==> config.mk <==
export PLATFORM = ihp-sg13g2
export DESIGN_NAME = frac_rate_mult_flat
export DESIGN_NICKNAME = d
export VERILOG_FILES = /design/src/rtl/frac_rate_mult_if.sv /design/src/rtl/frac_rate_mult.sv /design/src/flat_wrapper.sv
export SDC_FILE = /design/constraint.sdc
export NUM_CORES = 1
export LEC_CHECK = 0
export BUFFER_PORTS_ARGS = -buffer_cell sg13g2_buf_4
export CORE_UTILIZATION = 30
export DETAILED_ROUTE_END_ITERATION = 16
export PLACE_DENSITY = 0.45
export SYNTH_ARGS = -nofsm -noshare
export SYNTH_HDL_FRONTEND = slang
export SYNTH_SLANG_ARGS = --single-unit
==> constraint.sdc <==
create_clock -name CK -period 2.2 [get_ports CK]
set_input_delay 0.44 -clock CK [delete_from_list [all_inputs] [get_ports CK]]
set_output_delay 0.44 -clock CK [all_outputs]
set_load 0.005 [all_outputs]
==> src/rtl/frac_rate_mult_if.sv <==
// Rate-update handshake bundle for frac_rate_mult: one write request carrying
// a channel number and a new rate, back-pressured by RATE_RDY.
interface frac_rate_mult_if #(
  parameter int WIDTH = 16,
  parameter int CW    = 1
);
  logic             RATE_VLD;
  logic             RATE_RDY;
  logic [CW-1:0]    RATE_CH;
  logic [WIDTH-1:0] RATE_DATA;

  modport master (
    output RATE_VLD,
    output RATE_CH,
    output RATE_DATA,
    input  RATE_RDY
  );

  modport slave (
    input  RATE_VLD,
    input  RATE_CH,
    input  RATE_DATA,
    output RATE_RDY
  );
endinterface

==> src/rtl/frac_rate_mult.sv <==
// Multi-channel binary rate multiplier: a shared step counter drives CHANNELS
// pulse outputs, each emitting ACTIVE[ch] pulses per 2^WIDTH steps.
module frac_rate_mult #(
  parameter int WIDTH    = 16,
  parameter int CHANNELS = 2,
  parameter int CW       = (CHANNELS > 1) ? $clog2(CHANNELS) : 1
) (
  input  logic                CK,
  input  logic                RN,
  input  logic                START,
  input  logic                STOP,
  input  logic                ONE_SHOT,
  input  logic                EN,
  frac_rate_mult_if.slave     rate,
  output logic [CHANNELS-1:0] Z,
  output logic                WRAP,
  output logic                BUSY,
  output logic [WIDTH-1:0]    CNT
);

  localparam logic [0:0] S_IDLE = 1'b0;
  localparam logic [0:0] S_RUN  = 1'b1;

  logic [0:0]          r_state;
  logic [WIDTH-1:0]    r_cnt;
  logic [CHANNELS-1:0] r_z;
  logic                r_wrap;
  logic [WIDTH-1:0]    r_active [CHANNELS];
  logic                r_pendValid;
  logic [CW-1:0]       r_pendCh;
  logic [WIDTH-1:0]    r_pendData;

  logic                w_step;
  logic                w_wrapStep;
  logic                w_commit;
  logic                w_accept;
  logic                w_chOk;
  logic [WIDTH-1:0]    w_next;
  logic [WIDTH-1:0]    w_lsb;
  logic [CHANNELS-1:0] w_zNext;

  assign w_next     = r_cnt + 1'b1;
  // Isolates the lowest set bit of the next count; zero on the wrap step.
  assign w_lsb      = w_next & (~w_next + 1'b1);
  assign w_step     = (r_state == S_RUN) && !STOP && EN;
  assign w_wrapStep = w_step && (w_next == '0);
  assign w_commit   = r_pendValid && ((r_state == S_IDLE) || w_wrapStep);
  assign w_accept   = rate.RATE_VLD && !r_pendValid;

  always_comb begin
    w_chOk = 1'b0;
    for (int c = 0; c < CHANNELS; c++) begin
      if (rate.RATE_CH == CW'(c)) w_chOk = 1'b1;
    end
  end

  // Lowest set bit k of the count selects rate bit WIDTH-1-k, so rate bit j
  // fires on 2^j distinct counts per period.
  always_comb begin
    w_zNext = '0;
    for (int c = 0; c < CHANNELS; c++) begin
      for (int b = 0; b < WIDTH; b++) begin
        if (w_lsb[b] && r_active[c][WIDTH-1-b]) w_zNext[c] = 1'b1;
      end
    end
  end

  always_ff @(posedge CK or negedge RN) begin
    if (!RN) begin
      r_state <= S_IDLE;
      r_cnt   <= '0;
      r_z     <= '0;
      r_wrap  <= 1'b0;
    end else begin
      case (r_state)
        S_IDLE: begin
          r_cnt  <= '0;
          r_z    <= '0;
          r_wrap <= 1'b0;
          if (START && !STOP) r_state <= S_RUN;
        end
        S_RUN: begin
          if (STOP) begin
            r_state <= S_IDLE;
            r_cnt   <= '0;
            r_z     <= '0;
            r_wrap  <= 1'b0;
          end else if (EN) begin
            r_cnt  <= w_next;
            r_z    <= w_zNext;
            r_wrap <= (w_next == '0);
            if ((w_next == '0) && ONE_SHOT) r_state <= S_IDLE;
          end else begin
            r_z    <= '0;
            r_wrap <= 1'b0;
          end
        end
        default: r_state <= S_IDLE;
      endcase
    end
  end

  // Out-of-range channel writes are swallowed without occupying the slot.
  always_ff @(posedge CK or negedge RN) begin
    if (!RN) begin
      r_pendValid <= 1'b0;
      r_pendCh    <= '0;
      r_pendData  <= '0;
      for (int c = 0; c < CHANNELS; c++) r_active[c] <= '0;
    end else if (w_commit) begin
      r_pendValid <= 1'b0;
      for (int c = 0; c < CHANNELS; c++) begin
        if (r_pendCh == CW'(c)) r_active[c] <= r_pendData;
      end
    end else if (w_accept && w_chOk) begin
      r_pendValid <= 1'b1;
      r_pendCh    <= rate.RATE_CH;
      r_pendData  <= rate.RATE_DATA;
    end
  end

  assign rate.RATE_RDY = !r_pendValid;
  assign Z             = r_z;
  assign WRAP          = r_wrap;
  assign BUSY          = (r_state == S_RUN);
  assign CNT           = r_cnt;

endmodule

==> src/flat_wrapper.sv <==
// flat-port wrapper written by rule: the top's interface ports become plain ports
module frac_rate_mult_flat 
#(
  parameter int WIDTH    = 16,
  parameter int CHANNELS = 2,
  parameter int CW       = (CHANNELS > 1) ? $clog2(CHANNELS) : 1
)
  (CK, RN, START, STOP, ONE_SHOT, EN, Z, WRAP, BUSY, CNT, rate_RATE_VLD, rate_RATE_CH, rate_RATE_DATA, rate_RATE_RDY);
  frac_rate_mult_if #(.WIDTH(WIDTH), .CW(CW)) rate_i ();
  input  logic CK;
  input  logic RN;
  input  logic START;
  input  logic STOP;
  input  logic ONE_SHOT;
  input  logic EN;
  output logic [CHANNELS-1:0] Z;
  output logic WRAP;
  output logic BUSY;
  output logic [WIDTH-1:0] CNT;
  input wire logic [$bits(rate_i.RATE_VLD)-1:0] rate_RATE_VLD;
  input wire logic [$bits(rate_i.RATE_CH)-1:0] rate_RATE_CH;
  input wire logic [$bits(rate_i.RATE_DATA)-1:0] rate_RATE_DATA;
  output wire logic [$bits(rate_i.RATE_RDY)-1:0] rate_RATE_RDY;
  assign rate_i.RATE_VLD = rate_RATE_VLD;
  assign rate_i.RATE_CH = rate_RATE_CH;
  assign rate_i.RATE_DATA = rate_RATE_DATA;
  assign rate_RATE_RDY = rate_i.RATE_RDY;
  frac_rate_mult #(.WIDTH(WIDTH), .CHANNELS(CHANNELS), .CW(CW)) u_core (.CK(CK), .RN(RN), .START(START), .STOP(STOP), .ONE_SHOT(ONE_SHOT), .EN(EN), .rate(rate_i), .Z(Z), .WRAP(WRAP), .BUSY(BUSY), .CNT(CNT));
endmodule
# Yosys cells after proc, flatten, opt, wreduce, memory -nomap -nowiden
# Index checks and enable logic that the tools add are counted.
# totals
ram_bits	0
n_memories	0
output_inout_bits	21
latchBits	0
regBits	70
romBits	0
# classes
shift	0
n_reduce_logical	47
n_div	0
muxes	48
multipliers	0
n_bitwise	5
order_cmp	0
add_sub_neg	2
eq_ne	1
# ops
operator	count
2-to-1 mux 1 bit	40
logical AND 1 bit	39
adder 16 x 1 -> 16 bit (second input constant)	2
2-to-1 mux 16 bit	2
case mux 16 bit (2 select lines)	1
bitwise AND 16 bit	1
logical NOT 16 bit	1
NOT 16 bit	1
AND reduction 2 bit	3
2-to-1 mux 2 bit	2
case mux 1 bit (2 select lines)	2
case mux 2 bit (2 select lines)	1
inequality test 3 bit (second input constant)	1
NOT 1 bit	3
logical NOT 1 bit	2
nonzero test 2 bit	1
logical OR 1 bit	1

# Logic depth before layout (Yosys ltp)
# Gate-level depths: netlist of the first run.
# logic_depth
depth_word	24
ltp_mapped	8
depth_no_buf	5

# Least setup slack after synthesis of the first run
# OpenSTA, ideal clock, no wires.
# synth_timing
path_type	in2reg
from	input EN
to	register u_core.r_active[14] in the netlist's numbering
n_path_buf	2
setup_time_ns	0.118
t_arrival_ns	1.282
path_stages	7
setup_slack_ns	0.800
required_ns	2.082
path_cell_list	inv_1 or4_1 or3_1 a21o_1 buf_8 buf_16 mux2_1
# synth_between
elab_chain_cells	5
# synth_lines
element	line_no	rtl
from (decl)	flat_wrapper.sv:15	input logic EN;
logical AND 1 bit	frac_rate_mult.sv:45	assign w_step = (r_state == S_RUN) && !STOP && EN;
logical AND 1 bit	frac_rate_mult.sv:46	assign w_wrapStep = w_step && (w_next == '0);
logical OR 1 bit	frac_rate_mult.sv:47	assign w_commit = r_pendValid && ((r_state == S_IDLE) || w_wrapStep);
logical AND 1 bit	frac_rate_mult.sv:47	
AND reduction 2 bit (no line)	-	
to (signal, indexed assignment)	frac_rate_mult.sv:113	if (r_pendCh == CW'(c)) r_active[c] <= r_pendData;
to (decl)	frac_rate_mult.sv:28	logic [WIDTH-1:0] r_active [CHANNELS];
# No other way between the ends.
# A chain may end at the register's enable or synchronous reset.

# Worst setup path in the final report of the first run
# layout_timing
from	register u_core.r_cnt[2], in the netlist u_core.CNT[2]
to	register u_core.r_active[17] in the netlist's numbering
# layout_between
elab_chain_cells	6
# layout_lines
element	line_no	rtl
from (decl)	frac_rate_mult.sv:25	logic [WIDTH-1:0] r_cnt;
from (signal assigned)	frac_rate_mult.sv:89	r_cnt <= w_next;
adder 16 x 1 -> 16 bit	frac_rate_mult.sv:42	assign w_next = r_cnt + 1'b1;
logical NOT 16 bit	frac_rate_mult.sv:46	
logical AND 1 bit	frac_rate_mult.sv:46	
logical OR 1 bit	frac_rate_mult.sv:47	
logical AND 1 bit	frac_rate_mult.sv:47	
AND reduction 2 bit (no line)	-	
# No other way between the ends.

==> out/metrics.cfg, run 1 <==
[setup_path]
critPathMaxFanout = 7
path_class = reg -> reg
cpPeakStageDelay_ps = 270
end_kind = register
ff2ff_path_depth = 6
arrival_ps = 1850
path_cells = nand3_1 > or4_1 > or3_1 > a21o_1 > buf_1 > mux2_2
required_ps = 2370
startpoint_type = register
cp_slowest_cell = or4_1

[route]
ant_nets = 0
drt_iter0_markers = 68
vias = 2132
wl_metal4_um = 64
metal2Wirelength_um = 5690
wl_per_cell_um = 29.5
drcViolationCount = 0
dr.pass1.iters = 4
via_per_inst = 5.89
routed_wl_um = 10700
dr_wl_metal3_um = 4940

[placement]
hpwl_um = 8240
place_congestion = 0.466
dp.cells = 335
portBuffers = 44

[floorplan]
die_y_um = 175
coreArea_mm2 = 0.0190
die_area_mm2 = 0.0307
start_util_pct = 31.1
ios = 45
die_w_um = 175
taps = 0
rows = 36

[status]
status = complete, but fails checks
violations = max-fanout violations

[global_route]
grt_max_degree = 17
grt_pass1_wl_um = 17000
grt_use_total_pct = 5.12
grt_overflow_total = 0
grt_pass1_vias = 2424
antenna_found_initial = 0

[clock_tree]
cts_setup_buffers = 0
hold_buffers = 0
cts_resized = 0
cts_tree = built
cts-root-buf = buf_8
clk_path_buf_depth = 2
clock-sinks = 70
numCtsBuffers = 17
h-tree-depth = 4
clk_pin_slew_ps = 30
insertion_delay_ps = 290

[timing]
setup-violations-final = 0
post-route-min-period_ps = 1680
finalSetupTns_ps = 0
finalHoldViolCount = 0
tightest_slew_ps = 259
maxSlewViolCount = 0
finalClockSkew_ps = 4.41
drv_fanout = 1
min_period_over_period_pct = 76.4
max_freq_mhz = 595
max_slew_margin_pct = 89.7
rsz0062_at_grt = no

[yosys]
syn_inst = 271
yosys_warnings = 1
synthXorXnorAreaFrac_pct = 3.93
synth_compound_area_share_pct = 3.34
synth_fp_nets = 295
synth_comb_area_leader = multiplexers
syn_avg_cell_area_um2 = 21.8
yosysSeqAreaShare_pct = 58.0
synth_seq_cells = 70
synthSimpleGateAreaFrac_pct = 15.2
ys_types = 30
synth_mux_area_share_pct = 15.4
synth_ff_type = dfrbpq_1
syn_area_mm2 = 0.00591

[power]
ir_drop_mv = 3.98
p_per_area_mw_per_mm2 = 585
power_leakage_nw = 782

[layout]
drive_gt1_share_pct = 21.5
layout.nets = 378
area_delta_synth_final_pct = 24.8
final_util_pct = 38.8
diodes = 0
finalNonFillerCells = 362

[run]
maxCapViolCount = 0

[hold_path]
hold_depth = 2
hold_path_class = in -> reg

[placed cells by master (no fill, tap or decap)]
master / netlist / layout
a21o_1: 5 / 5
a21oi_1: 3 / 3
a221oi_1: 1 / 1
a22oi_1: 6 / 6
and2_1: 1 / 1
and3_1: 1 / 1
and4_1: 1 / 1
buf_1: 4 / 26
buf_16: 2 / 16
buf_2: 0 / 3
buf_4: 0 / 44
buf_8: 3 / 1
dfrbpq_1: 70 / 70
inv_1: 9 / 19
mux2_1: 37 / 37
mux2_2: 12 / 12
nand2_1: 12 / 12
nand2b_1: 14 / 14
nand3_1: 13 / 13
nand3b_1: 5 / 5
nand4_1: 5 / 5
nor2_1: 24 / 24
nor2b_1: 9 / 9
nor3_1: 6 / 6
nor4_1: 4 / 4
o21ai_1: 3 / 3
or2_1: 1 / 1
or2_2: 2 / 2
or3_1: 1 / 1
or4_1: 1 / 1
xnor2_1: 7 / 7
xor2_1: 9 / 9
[cell usage after synthesis, types with 2 or more instances]
cell type  number  area share [%]
a22oi_1         6             1.1
mux2_2         12             4.1
buf_16          2             1.5
nor2b_1         9             1.4
nand3_1        13             2.0
nor3_1          6            0.92
mux2_1         37              11
inv_1           9            0.83
nand4_1         5            0.92
a21oi_1         3            0.46
buf_8           3             1.2
o21ai_1         3            0.46
nand2_1        12             1.5
nor4_1          4            0.74
a21o_1          5             1.1
nand2b_1       14             2.1
or2_2           2            0.37
buf_1           4            0.49
nand3b_1        5             1.1
xor2_1          9             2.2
xnor2_1         7             1.7
nor2_1         24             2.9
dfrbpq_1       70              58
[cell type report]
type / instances / area [um^2]
Clock buffer: 17 / 749
Clock inverter: 10 / 54.4
Fill cell: 1163 / 11600
Inverter: 9 / 49.0
Multi-Input combinational cell: 183 / 2240
Sequential cell: 70 / 3430
Timing Repair Buffer: 73 / 855
[final timing paths]
check / startpoint / end / slack, ps
max in group asynchronous: RN / u_core.Z[1] / 1260
min in group asynchronous: RN / u_core.r_pendData[14] / 340
max: u_core.CNT[2] / u_core.r_active[17] / 520
min: STOP / u_core.BUSY / 290
max reg2reg: u_core.CNT[2] / u_core.r_active[17] / 520
min reg2reg: u_core.r_active[29] / u_core.r_active[29] / 320
[flip-flops by register name (all words and copies together), names as in the netlist]
signal              cells
u_core.WRAP             1
u_core.BUSY             1
u_core.r_active        32
u_core.r_pendValid      1
u_core.Z                2
u_core.CNT             16
u_core.r_pendCh         1
u_core.r_pendData      16
[routing by layer]
layer / vias up / track usage [%] / part of all wire [%]
Metal4: 0 / 0 / 0.60
Metal1: 1178 / - / -
Metal2: 947 / 12.5 / 53
Metal5: - / 0 / 0
Metal3: 7 / 8.40 / 46
[cell families after synthesis]
logic type / count (synthesis)
buffers and inverters: 18
DFF: 70
muxes: 49
and+or+nand+nor: 100
xor gates and xnor gates: 16
AOI/OAI and AO/OA: 18
[power by group]
part / internal (W) / switching (W)
clock: 0.00110 / 0.000447
combinational: 0.000300 / 0.000125
sequential: 0.00220 / 0.000143
total: 0.00360 / 0.000715
[through the flow]
step	hold WS (ps)	cell area, um^2	worst slack [ps]	power [W]
2_1_floorplan	297	5910	800	0.00266
3_3_place_gp	307	6570	481	0.00280
3_5_place_dp	308	6570	443	0.00279
4_1_cts	278	7380	498	0.00436
5_1_grt	273	7380	409	0.00448
6_report	291	7380	519	0.00432
[critical path: cells and delay by family (launching register included)]
family	cells	cell delay, ps
buffers and inverters	1	200
muxes	1	170
DFF	1	250
AOI/OAI and AO/OA	1	250
and+or+nand+nor	3	680
Note: power is estimated with default switching activity, not from simulation.
==> run 2: changes to the inputs <==
==> constraint.sdc (replaced) <==
create_clock -name CK -period 1.7 [get_ports CK]
set_input_delay 0.34 -clock CK [delete_from_list [all_inputs] [get_ports CK]]
set_output_delay 0.34 -clock CK [all_outputs]
set_load 0.005 [all_outputs]
==> out/metrics.cfg, run 2 (synthesized netlist as in run 1, its figures left out) <==
[power]
p_per_area_mw_per_mm2 = 749
ir_drop_mv = 7.24
power_leakage_nw = 778

[setup_path]
end_kind = register
ff2ff_path_depth = 6
arrival_ps = 1650
cpPeakStageDelay_ps = 260
critPathMaxFanout = 5
path_cells = nand3_1 > or4_1 > or3_1 > a21o_1 > buf_4 > mux2_1
required_ps = 1870
path_class = reg -> reg
startpoint_type = register
cp_slowest_cell = or4_1

[placement]
dp.cells = 342
portBuffers = 44
place_congestion = 0.468
hpwl_um = 8300
pre_cts_ws_ps = 180

[global_route]
grt_pass1_wl_um = 16700
grt_overflow_total = 0
antenna_found_initial = 0
grt_use_total_pct = 5.08
grt_pass1_vias = 2365
grt_max_degree = 17

[clock_tree]
cts-root-buf = buf_8
hold_buffers = 0
clock-sinks = 70
numCtsBuffers = 17
cts_resized = 0
insertion_delay_ps = 300
clk_path_buf_depth = 2
cts_setup_buffers = 0
h-tree-depth = 4
clk_pin_slew_ps = 30
cts_tree = built

[floorplan]
rows = 36
start_util_pct = 31.1
die_w_um = 175
taps = 0
coreArea_mm2 = 0.0190
die_area_mm2 = 0.0307
ios = 45
die_y_um = 175

[layout]
fillCellCount = 1161
regMostFlops = u_core.r_active
finalNonFillerCells = 369
diodes = 0
area_delta_synth_final_pct = 26.1
final_common_cell = dfrbpq_1
largest_reg_flops = 32
final_util_pct = 39.2
layout.nets = 385
drive_gt1_share_pct = 21.7
most-common-layout-cells = dfrbpq_1, buf_4, mux2_1

[route]
routed_wl_um = 10600
drt_iter0_markers = 63
drcViolationCount = 0
via_per_inst = 5.72
dr.pass1.iters = 3
ant_nets = 0
vias = 2112
wl_per_cell_um = 28.7

[timing]
finalSetupTns_ps = 0
max_freq_mhz = 678
max_slew_margin_pct = 88.1
finalClockSkew_ps = 10.9
setup_ws_ps = 224
maxSlewViolCount = 0
rsz0062_at_grt = no
setup-violations-final = 0
tightest_slew_ps = 298
finalHoldViolCount = 0
post-route-min-period_ps = 1480
drv_fanout = 1
min_period_over_period_pct = 86.8

[status]
violations = max-fanout violations
status = complete, but fails checks

[run]
maxCapViolCount = 0

[hold_path]
hold_path_class = in -> reg
hold_depth = 2

-- run 2: cell types whose count changed in the layout (fill, tap and decap cells not counted), sizes merged --
| cell | delta |
|---|---|
| buf | +7 |
-- run 2: per-layer routing --
metal / up-vias / routed length (um) / track usage, %
Metal1: 1192 / - / -
Metal2: 912 / 5730 / 12.4
Metal3: 8 / 4840 / 8.32
Metal4: 0 / 20 / 0
Metal5: - / 0 / 0
-- run 2: final cells by class --
type / count / area (um^2) / share of cell area [%]
clock buffers: 17 / 749 / 10.1
clock inverters: 10 / 54.4 / 0.731
inverters: 9 / 49.0 / 0.658
multi-input cells: 183 / 2240 / 30.1
flip-flops and latches: 70 / 3430 / 46.0
repair buffers: 80 / 929 / 12.5
-- run 2: path summary, 6_finish.rpt --
path / startpoint / endpoint / slack [ps]
setup reg to reg: u_core.CNT[14] / u_core.r_active[28] / 220
hold / removal: STOP / u_core.BUSY / 190
setup / recovery: u_core.CNT[14] / u_core.r_active[28] / 220
min in group asynchronous: RN / u_core.r_pendData[13] / 240
hold reg to reg: u_core.r_active[24] / u_core.r_active[24] / 320
max in group asynchronous: RN / u_core.CNT[12] / 950
-- run 2: critical path, delay by kind of cell (launching register included) --
kind | cells | cell delay (ps)
muxes | 1 | 140
AOI/OAI and AO/OA | 1 | 200
and+or+nand+nor | 3 | 640
buffers and inverters | 1 | 130
DFF | 1 | 230
-- run 2: through the flow --
step           instance area (um^2)  power [W]  hold WS, ps
2_1_floorplan                  5910    0.00344          297
3_3_place_gp                   6650    0.00362          307
3_5_place_dp                   6650    0.00362          308
4_1_cts                        7450    0.00564          178
5_1_grt                        7450    0.00581          162
6_report                       7450    0.00558          190
-- run 2: power by group --
group          total, W  internal [W]  switching (W)
logic          0.000556      0.000395       0.000162
clock network   0.00200       0.00142       0.000574
registers       0.00303       0.00285       0.000180
total           0.00558       0.00466       0.000915
==> run 3: changes to the inputs <==
--- a/config.mk
+++ b/config.mk
@@ -8,7 +8,9 @@
 export BUFFER_PORTS_ARGS = -buffer_cell sg13g2_buf_4
 export CORE_UTILIZATION = 30
 export DETAILED_ROUTE_END_ITERATION = 16
+export MAX_ROUTING_LAYER = Metal4
 export PLACE_DENSITY = 0.45
+export REMOVE_ABC_BUFFERS = 1
 export SYNTH_ARGS = -nofsm -noshare
 export SYNTH_HDL_FRONTEND = slang
 export SYNTH_SLANG_ARGS = --single-unit
==> out/metrics.cfg, run 3 (synthesized netlist as in run 1, its figures left out) <==
[status]
status = complete, but fails checks
violations = max-fanout violations

[power]
power.net_switching_w = 0.000923
p_per_area_mw_per_mm2 = 753
p_seq_share_pct = 54.1
ir_drop_mv = 13.0
power_leakage_nw = 775
comb_power_share_pct = 10.0
power_frac_clock_pct = 35.9
sw_frac_of_total_pct = 16.5
internal_power_w = 0.00466

[clock_tree]
cts-root-buf = buf_8
numCtsBuffers = 17
clk_pin_slew_ps = 30
insertion_delay_ps = 290
clock-sinks = 70
h-tree-depth = 4
cts_resized = 0
cts_setup_buffers = 0
hold_buffers = 0
clk_path_buf_depth = 2
cts_tree = built

[layout]
final_util_pct = 39.0
fillCellCount = 1176
regMostFlops = u_core.r_active
area_delta_synth_final_pct = 25.6
final_area_mm2 = 0.00742
most-common-layout-cells = dfrbpq_1, buf_4, mux2_1
finalNonFillerCells = 368
layout.nets = 384
diodes = 0
final_common_cell = dfrbpq_1
largest_reg_flops = 32
drive_gt1_share_pct = 20.9

[timing]
max_slew_margin_pct = 88.4
drv_fanout = 1
rsz0062_at_grt = no
post-route-min-period_ps = 1490
tightest_slew_ps = 292
min_period_over_period_pct = 87.9
finalClockSkew_ps = 6.55
max_freq_mhz = 669
finalSetupTns_ps = 0
finalHoldViolCount = 0
setup-violations-final = 0
maxSlewViolCount = 0

[floorplan]
die_area_mm2 = 0.0307
die_y_um = 175
taps = 0
start_util_pct = 31.1
coreArea_mm2 = 0.0190
die_w_um = 175
ios = 45
rows = 36

[route]
via_per_inst = 5.96
drcViolationCount = 0
vias = 2193
wl_per_cell_um = 29.9
ant_nets = 0
highest_layer = Metal4
dr_wl_metal3_um = 4960
drt_iter0_markers = 100
metal2Wirelength_um = 5850
dr.pass1.iters = 4
routed_wl_um = 11000
wl_metal4_um = 192

[global_route]
grt_pass1_vias = 2410
antenna_found_initial = 0
grt_pass1_wl_um = 17200
grt_max_degree = 17
grt_use_total_pct = 7.22
grt_overflow_total = 0

[setup_path]
r2r_start = u_core.CNT[14]
required_ps = 1870
critPathMaxFanout = 8
startpoint_type = register
path_class = reg -> reg
path_delay_family = simple AND/OR/NAND/NOR gates
path_cells = nand3_1 > or4_1 > or3_1 > a21o_1 > buf_1 > mux2_2
crit_end = u_core.r_active[1]
end_kind = register
timing.rr.end = u_core.r_active[1]
ff2ff_path_depth = 6
cp_slowest_cell = or4_1
path_depth = 6
arrival_ps = 1670
cpPeakStageDelay_ps = 250
crit_buf_inv = 1
crit_start = u_core.CNT[14]
reg2reg_slack_ps = 210

[run]
maxCapViolCount = 0

[placement]
place_congestion = 0.574
hpwl_um = 8400
placed_cell_area_mm2 = 0.00661
dp.cells = 341
portBuffers = 44

[hold_path]
hold_path_class = in -> reg

-- run 3: cell types whose count changed in the layout (fill, tap and decap cells not counted) --
cell,change
buf_2,-1
buf_1,+2
buf_4,-1
buf_8,-1
-- run 3: power by group through the flow --
stage | registers, W | clock network [W] | logic, W
floorplan | 0.00297 | 0 | 0.000436
global placement | 0.00305 | 0 | 0.000557
detailed placement | 0.00304 | 0 | 0.000565
CTS | 0.00303 | 0.00204 | 0.000567
global route | 0.00307 | 0.00211 | 0.000616
finish | 0.00302 | 0.00200 | 0.000559
-- run 3: layout make-up --
| cell class | count | area (um^2) | area share [%] |
|---|---|---|---|
| Inverter | 9 | 49.0 | 0.660 |
| Multi-Input combinational cell | 183 | 2240 | 30.2 |
| Clock buffer | 17 | 749 | 10.1 |
| Timing Repair Buffer | 79 | 896 | 12.1 |
| Clock inverter | 10 | 54.4 | 0.734 |
| Sequential cell | 70 | 3430 | 46.2 |
-- run 3: per-layer routing --
layer	global-route usage, %	vias up
Metal1	-	1188
Metal2	12.6	989
Metal3	8.36	16
Metal4	0.323	0
Metal5	-	-
-- run 3: stage by stage --
stage / total power [W] / hold slack (ps) / setup WS (ps)
6_report: 0.00558 / 189 / 206
5_1_grt: 0.00579 / 181 / 75.7
4_1_cts: 0.00564 / 167 / 180
3_5_place_dp: 0.00361 / 310 / 134
3_3_place_gp: 0.00360 / 308 / 163
2_1_floorplan: 0.00341 / 297 / 207
-- run 3: worst min-delay path by stage --
| stage | slack (ps) | endpoint | cells after the start | start |
|---|---|---|---|---|
| after floorplan | 300 | u_core.r_active[15] | 1 | u_core.r_active[15] |
| after global placement | 310 | u_core.r_active[12] | 1 | u_core.r_active[12] |
| after detailed placement | 310 | u_core.r_active[15] | 1 | u_core.r_active[15] |
| after CTS | 170 | u_core.BUSY | 2 | STOP |
| after global routing | 180 | u_core.BUSY | 2 | STOP |
| final | 190 | u_core.BUSY | 2 | STOP |
-- run 3: worst reg2reg max path, stage delays in order, from the launching register on --
cell      delay, ps
dfrbpq_1        240
nand3_1         170
or4_1           250
or3_1           190
a21o_1          130
buf_1           200
mux2_2          200
